--- config.mk ---
export PLATFORM = ihp-sg13g2
export DESIGN_NAME = div8_iter_sm
export DESIGN_NICKNAME = d
export VERILOG_FILES = /design/src/rtl/div8_iter_sm.sv
export SDC_FILE = /design/constraint.sdc
export NUM_CORES = 1
export LEC_CHECK = 0
export ABC_AREA = 1
export BUFFER_PORTS_ARGS = -buffer_cell sg13g2_buf_2
export CELL_PAD_IN_SITES_DETAIL_PLACEMENT = 1
export CELL_PAD_IN_SITES_GLOBAL_PLACEMENT = 2
export CORE_ASPECT_RATIO = 0.6
export CORE_MARGIN = 20
export CORE_UTILIZATION = 39
export CTS_BUF_LIST = sg13g2_buf_16
export CTS_CLUSTER_DIAMETER = 50
export CTS_CLUSTER_SIZE = 7
export DETAILED_ROUTE_END_ITERATION = 7
export PLACE_DENSITY = 0.83
export SLEW_MARGIN = 25
export SYNTH_ARGS = -nofsm -noshare
export SYNTH_HDL_FRONTEND = slang
export SYNTH_SLANG_ARGS = --single-unit
--- constraint.sdc ---
create_clock -name clk -period 1.8 [get_ports clk]
set_input_delay 0.36 -clock clk [delete_from_list [all_inputs] [get_ports clk]]
set_output_delay 0.36 -clock clk [all_outputs]
set_load 0.01 [all_outputs]
--- src/rtl/div8_iter_sm.sv ---
// div8_iter_sm: 8-bit iterative divider with per-operand signedness.
// The operands are extended to 9-bit signed. The divider then takes their
// magnitudes and runs 8 restoring shift-subtract steps. After that it
// applies the result signs and registers a 9-bit signed quotient and
// remainder. A request is accepted in IDLE. The result is shown in DONE
// until the consumer takes it.
//
// Ports:
//   clk, rst_n          clock; synchronous active-low reset
//   dividend, divisor   8-bit operands
//   sign_mode           bit1: dividend signed, bit0: divisor signed
//   in_valid / in_ready request handshake (in_ready only in IDLE)
//   quotient, remainder 9-bit signed result
//   div0                divisor was zero
//   out_valid/out_ready result handshake (out_valid only in DONE)
module div8_iter_sm (
  input  logic       clk,
  input  logic       rst_n,
  input  logic [7:0] dividend,
  input  logic [7:0] divisor,
  input  logic [1:0] sign_mode,
  input  logic       in_valid,
  output logic       in_ready,
  output logic [8:0] quotient,
  output logic [8:0] remainder,
  output logic       div0,
  output logic       out_valid,
  input  logic       out_ready
);

  typedef enum logic [2:0] {IDLE, PREP, ITER, FIX, DONE} state_t;

  state_t      state_q, state_d;
  logic [7:0]  dvd_q, dvs_q;
  logic [1:0]  mode_q;
  logic [7:0]  aq_q;     // dividend magnitude shifts out, quotient bits shift in
  logic [7:0]  mag_b_q;
  logic [7:0]  rem_q;    // partial remainder, always < divisor magnitude
  logic        qneg_q, rneg_q, dz_q;
  logic [3:0]  cnt_q;
  logic [8:0]  quot_q, rem_out_q;
  logic        div0_q;

  // Operand extension and magnitudes. The magnitude of a 9-bit value
  // extended from 8 bits never exceeds 255, so it fits in 8 bits.
  logic [8:0] ext_a, ext_b, neg_a, neg_b;
  logic [7:0] mag_a, mag_b;
  assign ext_a = {mode_q[1] & dvd_q[7], dvd_q};
  assign ext_b = {mode_q[0] & dvs_q[7], dvs_q};
  assign neg_a = -ext_a;
  assign neg_b = -ext_b;
  assign mag_a = ext_a[8] ? neg_a[7:0] : ext_a[7:0];
  assign mag_b = ext_b[8] ? neg_b[7:0] : ext_b[7:0];

  // One restoring step. The extra top bit of diff is the borrow.
  logic [8:0] shl;
  logic [9:0] diff;
  logic       take;
  logic [7:0] rem_nxt;
  assign shl     = {rem_q, aq_q[7]};
  assign diff    = {1'b0, shl} - {2'b00, mag_b_q};
  assign take    = ~diff[9];
  assign rem_nxt = take ? diff[7:0] : shl[7:0];

  // Sign fix-up. A zero divisor overrides the result.
  logic [8:0] q9, r9, q_fix, r_fix;
  assign q9    = {1'b0, aq_q};
  assign r9    = {1'b0, rem_q};
  assign q_fix = dz_q ? 9'h1FF : (qneg_q ? -q9 : q9);
  assign r_fix = dz_q ? ext_a  : (rneg_q ? -r9 : r9);

  always_ff @(posedge clk) begin
    if (!rst_n) state_q <= IDLE;
    else        state_q <= state_d;
  end

  always_comb begin
    state_d   = state_q;
    in_ready  = 1'b0;
    out_valid = 1'b0;
    case (state_q)
      IDLE: begin
        in_ready = 1'b1;
        if (in_valid) state_d = PREP;
      end
      PREP: state_d = ITER;
      ITER: if (cnt_q == 4'd7) state_d = FIX;
      FIX:  state_d = DONE;
      DONE: begin
        out_valid = 1'b1;
        if (out_ready) state_d = IDLE;
      end
      default: state_d = IDLE;
    endcase
  end

  always_ff @(posedge clk) begin
    if (!rst_n) begin
      dvd_q     <= '0;
      dvs_q     <= '0;
      mode_q    <= '0;
      aq_q      <= '0;
      mag_b_q   <= '0;
      rem_q     <= '0;
      qneg_q    <= 1'b0;
      rneg_q    <= 1'b0;
      dz_q      <= 1'b0;
      cnt_q     <= '0;
      quot_q    <= '0;
      rem_out_q <= '0;
      div0_q    <= 1'b0;
    end else begin
      case (state_q)
        IDLE: if (in_valid) begin
          dvd_q  <= dividend;
          dvs_q  <= divisor;
          mode_q <= sign_mode;
        end
        PREP: begin
          aq_q    <= mag_a;
          mag_b_q <= mag_b;
          rem_q   <= '0;
          qneg_q  <= ext_a[8] ^ ext_b[8];
          rneg_q  <= ext_a[8];
          dz_q    <= (dvs_q == 8'd0);
          cnt_q   <= '0;
        end
        ITER: begin
          rem_q <= rem_nxt;
          aq_q  <= {aq_q[6:0], take};
          cnt_q <= cnt_q + 4'd1;
        end
        FIX: begin
          quot_q    <= q_fix;
          rem_out_q <= r_fix;
          div0_q    <= dz_q;
        end
        default: ;
      endcase
    end
  end

  assign quotient  = quot_q;
  assign remainder = rem_out_q;
  assign div0      = div0_q;

endmodule

**After elaboration in Yosys (flattened, before gate mapping)**

Cells that the tools add are included.

- Register bits: 71
- Output and inout port bits: 21

- Add/subtract/negate cells: 6
- Eq/ne operators: 8
- Muxes and demuxes: 16
- Bitwise operators: 4
- Reduce and logical (&&, ||, !) cells: 5

Operators by type and width:

| kind | number |
|---|---|
| $mux W9 | 4 |
| $pmux W8 S2 | 2 |
| $mux W8 | 3 |
| $neg A8 Y9 | 2 |
| $neg A8 Y8 | 2 |
| $pmux W3 S5 | 1 |
| $sub A9 B8 Y10 | 1 |
| $mux W3 | 3 |
| $logic_not A8 Y1 | 1 |
| $pmux W4 S2 | 1 |
| $eq A3 B2 Y1 const B | 2 |
| $ne A2 B2 Y1 const B | 3 |
| $add A4 B1 Y4 const B | 1 |
| $eq A4 B3 Y1 const B | 1 |
| $eq A3 B1 Y1 const B | 1 |
| $eq A3 B3 Y1 const B | 1 |
| $logic_not A3 Y1 | 1 |
| $reduce_and A3 Y1 | 1 |
| $and A1 B1 Y1 | 2 |
| $mux W1 | 2 |
| $reduce_and A2 Y1 | 1 |
| $reduce_bool A2 Y1 | 1 |
| $not A1 Y1 | 1 |
| $xor A1 B1 Y1 | 1 |

**Depth between registers and ports, before layout**

Gate-level depths: netlist of run 1.

- Depth in word-level cells: 3
- Gate-level depth with buffers: 16
- Gate-level depth less buffers: 16

**Least setup slack after synthesis of run 1**

OpenSTA, ideal clock, no wires.

- Kind: register -> register
- From: register rem_q[0]
- To: register rem_q[4]
- Arrival time: 1,226 ps
- Path slack: 448 ps
- Cell stages (with the launch flop): 17
- Buffers on the path: 1
- Path through: dfrbpq_1 > inv_8 > nand2_2 > a21oi_2 > nand2_2 > nand3_1 > nand2_2 > nand2_2 > nand2_2 > nand2_2 > nand3_1 > nand3_1 > nand2_2 > buf_8 > a21oi_2 > o21ai_1 > a21oi_1

- Cells in the longest elaborated chain, start to end: 3

Ends and longest elaborated chain:

| element | line | source |
|---|---|---|
| from (decl) | 38 | `logic [7:0] rem_q;` |
| from (signal assigned) | 129 | `rem_q <= rem_nxt;` |
| $sub A9 B8 Y10 | 61 | `assign diff = {1'b0, shl} - {2'b00, mag_b_q};` |
| $mux W8 | 63 | `assign rem_nxt = take ? diff[7:0] : shl[7:0];` |
| $pmux W8 S2 | 113 | `case (state_q)` |

No other way between the ends.
A chain may end at the register's enable or synchronous reset.

**Worst setup path after layout of run 1**

- From: register rem_q[0]
- To: register rem_q[0]

Same word-level chain as after synthesis.

==> metrics.md, run 1 <==
| Metric | Value |
|---|---|
| Mapped Cells | `444` |
| Routability cong. | `0.510` |
| Final Skew | `0.00731 ns` |
| P&R area growth vs syn | `26.0%` |
| Leakage | `494 nW` |
| Gr usage total | `approximately 7.1%` |
| DIE WIDTH | `211 microns` |
| WL final | `15400 microns` |
| Antenna violations before repair | `0` |
| Layout cell share with drive strength beyond 1 | `13.8%` |
| Die Ht | `around 140 microns` |
| Cts-stage hold buffer count | `0` |
| CTS clock-pin slew for the worst setup and hold paths | `0.02 ns` |
| Final Hold Viols | `0` |
| First-pass iteration count of the detailed router | `4` |
| CP Capture Type | `flip-flop` |
| Run status | `complete, but fails checks` |
| Slowest-stage cell, CP | `dfrbpq_1` |
| DR vias/cell | `5.57` |
| CP Cell Sequence | `inv_8 -> nor2_2 -> a21oi_2 -> nand2_2 -> nand3_1 -> nand2_2 -> nand2_2 -> nand2_2 -> nand2_2 -> nand3_1 -> nand3_1 -> nand2_2 -> buf_2 -> nand2_1 -> nand2_1 -> nand3_1 -> a21oi_1` |
| Largest stage delay on the critical path | `about 0.27 ns` |
| Crit path buffers/inverters | `2` |
| WL/cell | `26.0 microns` |
| H-tree depth | `4` |
| CTS Buffer Depth | `2` |
| Post-CTS Resized | `0` |
| Crit start category | `flip-flop` |
| Buffer count from post-CTS setup fixing | `0` |
| Fin. max-slew vios | `0` |
| Area contributors post-synth | `dfrbpq_1 51%, a21oi_1 10%, o21ai_1 8.2%` |
| Synthesis warning total | `1` |
| Sequential area share after synthesis | `around half` |
| DP HPWL | `roughly 12000 microns` |
| Busiest grt layer | `Metal2` |
| First-pass GRT wire length | `24100 microns` |
| Max_slew headroom | `85.4%` |
| Core Region | `roughly 0.017 sq mm` |
| CTS Sinks | `71` |
| Flops & latches, synth | `between 70 and 80` |
| Grt Metal3 use | `between 10% and 20%` |
| Dpl ws | `about 0.15 ns` |
| Max-fanout violation count | `1` |
| DRC violations left | `0` |
| Failing checks | `max-fanout violations` |
| Most common cell after layout, fill and taps aside | `a21oi_1` |
| Initial Utilization | `40.9%` |
| Final net count | `approximately 610` |
| Critical Path RT | `between 1.5 and 2 ns` |
| Clock Latency Late Sink | `0.22 ns` |
| CTS tree | `done` |
| Grt total ovfl | `0` |
| Post-synth top area cell | `dfrbpq_1` |
| IO Pins | `43` |
| Crit-path max FO | `7` |
| Setup Viol. Count Final | `0` |
| Crit path kind | `reg -> reg` |
| Hold crit path type | `reg -> reg` |
| Tmin final | `1.64 ns` |
| Fin crit share | `between 90 and 100%` |
| Cell mode on critical path | `nand2_2` |
| Well-Tap Cells | `0` |
| Pwr dens | `630 mW/mm^2` |
| Root buffer cell | `buf_16` |
| Mapped Avg Cell Area | `15.5 sq um` |
| Mapped Area | `0.00688 sq mm` |
| TritonCTS Buffers | `17` |
| Max-Cap Viols | `0` |
| Critical Path AT | `1.73 ns` |
| Initial DRC Count | `between 150 and 200` |
| Setup ws final | `0.161 ns` |
| Worst-margin pin slew | `0.365 ns` |
| Row count | `26` |
| DRT antenna net count | `0` |
| Cell variety after synth | `32` |
| Metal4 usage | `0%` |
| Grt Metal2 use | `15.8%` |
| Largest delay share family, worst path | `simple AND/OR/NAND/NOR gates` |
| Commonest non-fill, non-tap cells in the layout | `79 x a21oi_1, 71 x dfrbpq_1, 71 x tiehi` |
| Largest net degree at the start of global routing | `17` |
| Die area | `about 0.03 sq mm` |
| Maximum clock frequency | `610 MHz` |
| Vias in the first global route | `3754` |
| Total Power | `between 5 and 6 mW` |
| Ant diodes | `0` |
| Port bufs | `42` |
| DR vias | `between 3000 and 4000` |
| Share of the synthesized area in the top cell type | `50.6%` |
| Peak VDD IR | `0.00853 V` |
[cell type report]
| class | instances | area, sq um |
|---|---|---|
| Fill cell | 1178 | 8130 |
| Inverter | 45 | 270 |
| Timing Repair Buffer | 76 | 640 |
| Clock inverter | 9 | 49.0 |
| Sequential cell | 71 | 3480 |
| Tie cell | 71 | 515 |
| Clock buffer | 17 | 771 |
| Multi-Input combinational cell | 305 | 2940 |
[metal layers]
| layer | wire, microns | share of wire [%] |
|---|---|---|
| Metal4 | 118 | 0.76 |
| Metal3 | 7710 | 50 |
| Metal5 | 0 | 0 |
| Metal2 | 7620 | 49 |
[through the flow]
step | utilization [%] | hold WS, ns | TNS, ns | cells | cell area [sq um]
after floorplan | - | 0.276 | 0 | 514 | 7380
after global placement | 46.7 | 0.296 | 0 | 567 | 7830
after detailed placement | 46.7 | 0.300 | 0 | 567 | 7830
after CTS | 51.5 | 0.307 | 0 | 593 | 8650
after global routing | 51.6 | 0.323 | -0.0137 | 594 | 8660
final | 51.6 | 0.302 | 0 | 594 | 8660
[where the power goes]
group / switching (mW) / internal (mW)
combinational: 0.633 / 0.339
clock: 0.580 / 1.37
sequential: 0.136 / 2.40
[cell usage after synthesis (all sizes together)]
master,number
a21oi,83
dfrbpq,71
o21ai,62
nand2,48
inv,45
xnor2,26
buf,22
nor2,22
a22oi,16
nand3,11
nor3,8
nand2b,7
a21o,4
nor2b,4
nand3b,3
xor2,3
a221oi,2
nor4,2
and2,1
and3,1
nand4,1
or2,1
tiehi,1
[state kept, by name, indices dropped and copies added, names as in the netlist]
name and cells:
quotient 9, remainder 9, aq_q 8, dvd_q 8, dvs_q 8, mag_b_q 8
rem_q 8, cnt_q 4, state_q 3, mode_q 2, div0 1, dz_q 1
qneg_q 1, rneg_q 1
[worst register-to-register path, stage by stage, from the launching register on]
cell,delay (ns)
dfrbpq_1,0.27
inv_8,0.05
nor2_2,0.07
a21oi_2,0.05
nand2_2,0.04
nand3_1,0.13
nand2_2,0.07
nand2_2,0.05
nand2_2,0.05
nand2_2,0.05
nand3_1,0.06
nand3_1,0.13
nand2_2,0.09
buf_2,0.14
nand2_1,0.07
nand2_1,0.04
nand3_1,0.07
a21oi_1,0.07
[logic make-up (layout without fill, tap and decap cells)]
family / Yosys count / after routing / share of synthesized area [%]
flip-flops: 71 / 71 / 50.6
buffers and inverters: 67 / 147 / 6.60
other: 1 / 71 / 0.106
XOR/XNOR: 29 / 29 / 6.12
AND/OR/NAND/NOR: 109 / 109 / 13.5
AO/OA/AOI/OAI: 167 / 167 / 23.1
[final timing paths]
path,to,slack (ns),depth (start not counted),from
hold reg to reg,state_q[0],0.30,1,state_q[0]
setup reg to reg,rem_q[0],0.16,17,rem_q[0]
setup / recovery,rem_q[0],0.16,17,rem_q[0]
hold / removal,state_q[0],0.30,1,state_q[0]
(Power assumes the default switching activity.)
==> run 2: changes to the inputs <==
--- a/config.mk
+++ b/config.mk
@@ -10,14 +10,13 @@
 export CELL_PAD_IN_SITES_DETAIL_PLACEMENT = 1
 export CELL_PAD_IN_SITES_GLOBAL_PLACEMENT = 2
 export CORE_ASPECT_RATIO = 0.6
-export CORE_MARGIN = 20
+export CORE_MARGIN = 24
 export CORE_UTILIZATION = 39
 export CTS_BUF_LIST = sg13g2_buf_16
 export CTS_CLUSTER_DIAMETER = 50
 export CTS_CLUSTER_SIZE = 7
 export DETAILED_ROUTE_END_ITERATION = 7
 export PLACE_DENSITY = 0.83
-export SLEW_MARGIN = 25
 export SYNTH_ARGS = -nofsm -noshare
 export SYNTH_HDL_FRONTEND = slang
 export SYNTH_SLANG_ARGS = --single-unit
==> metrics.md, run 2 (synthesis gave the netlist of run 1 again) <==
| Metric | Value |
|---|---|
| Run status | `complete, but fails checks (unchanged)` |
| Failing checks | `max-fanout violations (unchanged)` |
| RSZ-0062 raised after global routing | `false` |
| Design Area, Final | `0.00866 sq mm (unchanged)` |
| Vias in the first global route | `3701 (was 3754)` |
| Initial DRC Count | `178 (was 158)` |
| Placed cell areas | `0.00783 sq mm (about the same)` |
| Final Hold Viols | `0 (unchanged)` |
| CP Capture Type | `flip-flop (unchanged)` |
| CTS tree | `done (unchanged)` |
| Power share of the clock group | `35.8% (about the same)` |
| CTS Sinks | `71 (unchanged)` |
| Maximum clock frequency | `609 MHz (was 610 MHz)` |
| Crit start category | `flip-flop (unchanged)` |
| Die Ht | `151 microns (was 143 microns)` |
| Largest net degree at the start of global routing | `17 (unchanged)` |
| Setup Viol. Count Final | `0 (unchanged)` |
| TritonCTS Buffers | `17 (unchanged)` |
| Fin crit share | `91.2% (was 91.1%)` |
| Max_slew headroom | `88.3% (was 85.4%)` |
| CP Cell Sequence | `inv_4 -> nand2_2 -> a21oi_2 -> nand2_2 -> nand3_1 -> nand2_2 -> nand2_2 -> nand2_2 -> nand2_2 -> nand3_1 -> nand3_1 -> nand2_2 -> buf_1 -> a21oi_2 -> o21ai_1 -> a21oi_1 (was inv_8 -> nor2_2 -> a21oi_2 -> nand2_2 -> nand3_1 -> nand2_2 -> nand2_2 -> nand2_2 -> nand2_2 -> nand3_1 -> nand3_1 -> nand2_2 -> buf_2 -> nand2_1 -> nand2_1 -> nand3_1 -> a21oi_1)` |
| Max-fanout violation count | `1 (unchanged)` |
| CTS clock-pin slew for the worst setup and hold paths | `0.02 ns (about the same)` |
| Pwr dens | `629 mW/mm^2 (was 630 mW/mm^2)` |
| Clock Latency Late Sink | `0.21 ns (was 0.22 ns)` |
| DRC violations left | `0 (unchanged)` |
| Initial Utilization | `40.8% (was 40.9%)` |
| Final net count | `610 (was 609)` |
| Slowest-stage cell, CP | `dfrbpq_1 (unchanged)` |
| Tmin final | `1.64 ns (about the same)` |
| Comb power frac | `17.8% (about the same)` |
| Grt total ovfl | `0 (unchanged)` |
| DP HPWL | `12200 microns (about the same)` |
| Gr usage total | `6.59% (was 7.09%)` |
| First-pass GRT wire length | `24400 microns (was 24100 microns)` |
| Critical Path AT | `1.73 ns (about the same)` |
| Root buffer cell | `buf_16 (unchanged)` |
| Leakage | `500 nW (was 494 nW)` |
| P_int | `4.11 mW (about the same)` |
| Row count | `26 (unchanged)` |
| DR vias | `3321 (was 3307)` |
| Antenna violations before repair | `0 (unchanged)` |
| Cell mode on critical path | `nand2_2 (unchanged)` |
| WL/cell | `25.9 microns (was 26.0 microns)` |
| Well-Tap Cells | `0 (unchanged)` |
| Max-Cap Viols | `0 (unchanged)` |
| Core Region | `0.0168 sq mm (about the same)` |
| Net Sw Frac | `24.5% (was 24.7%)` |
| Worst-margin pin slew | `0.292 ns (was 0.365 ns)` |
| Ant diodes | `0 (unchanged)` |
| WL final | `15400 microns (about the same)` |
| DR vias/cell | `5.58 (was 5.57)` |
| Layout cell share with drive strength beyond 1 | `13.6% (was 13.8%)` |
| Switching power | `1.34 mW (was 1.35 mW)` |
| Commonest non-fill, non-tap cells in the layout | `79 x a21oi_1, 71 x tiehi, 69 x dfrbpq_1 (was 79 x a21oi_1, 71 x dfrbpq_1, 71 x tiehi)` |
| Critical Path RT | `1.89 ns (about the same)` |
| Peak VDD IR | `0.00814 V (was 0.00853 V)` |
| Crit-path max FO | `6 (was 7)` |
| Fin. max-slew vios | `0 (unchanged)` |
| Port bufs | `42 (unchanged)` |
| Most common cell after layout, fill and taps aside | `a21oi_1 (unchanged)` |
| Routability cong. | `0.488 (was 0.510)` |
| Setup_tns | `0 ns (unchanged)` |
| First-pass iteration count of the detailed router | `4 (unchanged)` |
| Crit path kind | `reg -> reg (unchanged)` |
| Largest stage delay on the critical path | `0.23 ns (was 0.27 ns)` |
| Cts-stage hold buffer count | `0 (unchanged)` |
| Die area | `0.0331 sq mm (was 0.0302 sq mm)` |
| IO Pins | `43 (unchanged)` |
| DIE WIDTH | `219 microns (was 211 microns)` |
| Sequential share of power | `46.5% (was 46.4%)` |
| H-tree depth | `4 (unchanged)` |
| Final Skew | `0.00563 ns (was 0.00731 ns)` |
| CTS Buffer Depth | `2 (unchanged)` |
| Reg2Reg Setup Slack | `0.16 ns (about the same)` |
| P&R area growth vs syn | `26.0% (unchanged)` |
| DRT antenna net count | `0 (unchanged)` |
| Hold crit path type | `reg -> reg (unchanged)` |
==> run 2: cell type report <==
type | instances | area, sq um
Multi-Input combinational cell | 305 | 2940
Inverter | 45 | 270
Clock inverter | 9 | 49.0
Tie cell | 71 | 515
Fill cell | 1183 | 8180
Timing Repair Buffer | 77 | 637
Clock buffer | 17 | 771
Sequential cell | 71 | 3480
==> run 2: critical path: cells and delay by family, from the launching register on <==
family	cells	cell delay [ns]
compound gates	4	0.31
buf+inv	2	0.23
flops	1	0.23
simple gates	10	0.73
==> run 2: final timing paths <==
kind / to / from / depth (start not counted)
max reg2reg: rem_q[6] / aq_q[7] / 16
min: mode_q[1] / mode_q[1] / 2
max: rem_q[6] / aq_q[7] / 16
min reg2reg: mode_q[1] / mode_q[1] / 2
==> run 2: what timing repair did <==
| item | 4_1_cts | 5_1_grt |
|---|---|---|
| gates resized for setup | 0 | 3 |
| setup endpoints to repair | 0 | 5 |
| setup buffers | 0 | 1 |
==> run 2: routing by layer <==
metal	share of wire (%)	track usage, %	vias to the layer above	wire [microns]
Metal5	0.045	0	-	7
Metal4	1.1	0	2	164
Metal3	50	11.7	47	7620
Metal2	49	15.1	1486	7590
Metal1	-	-	1786	-
==> run 2: metrics by stage <==
stage / instances / total power [mW] / utilization [%] / hold WS [ns] / setup WS [ns]
after floorplan: 514 / 3.22 / - / 0.276 / 0.448
after global placement: 568 / 3.46 / 46.5 / 0.298 / 0.261
after detailed placement: 568 / 3.49 / 46.5 / 0.298 / 0.134
after CTS: 594 / 5.47 / 51.4 / 0.306 / 0.103
after global routing: 595 / 5.70 / 51.4 / 0.320 / 0.00931
final: 595 / 5.45 / 51.4 / 0.301 / 0.159
==> run 2: power groups by stage <==
stage	clock network, mW	registers (mW)	logic [mW]
finish	1.95	2.53	0.968
global route	2.05	2.56	1.10
CTS	1.98	2.54	0.955
global placement	0	2.55	0.915
floorplan	0	2.49	0.731
detailed placement	0	2.55	0.943
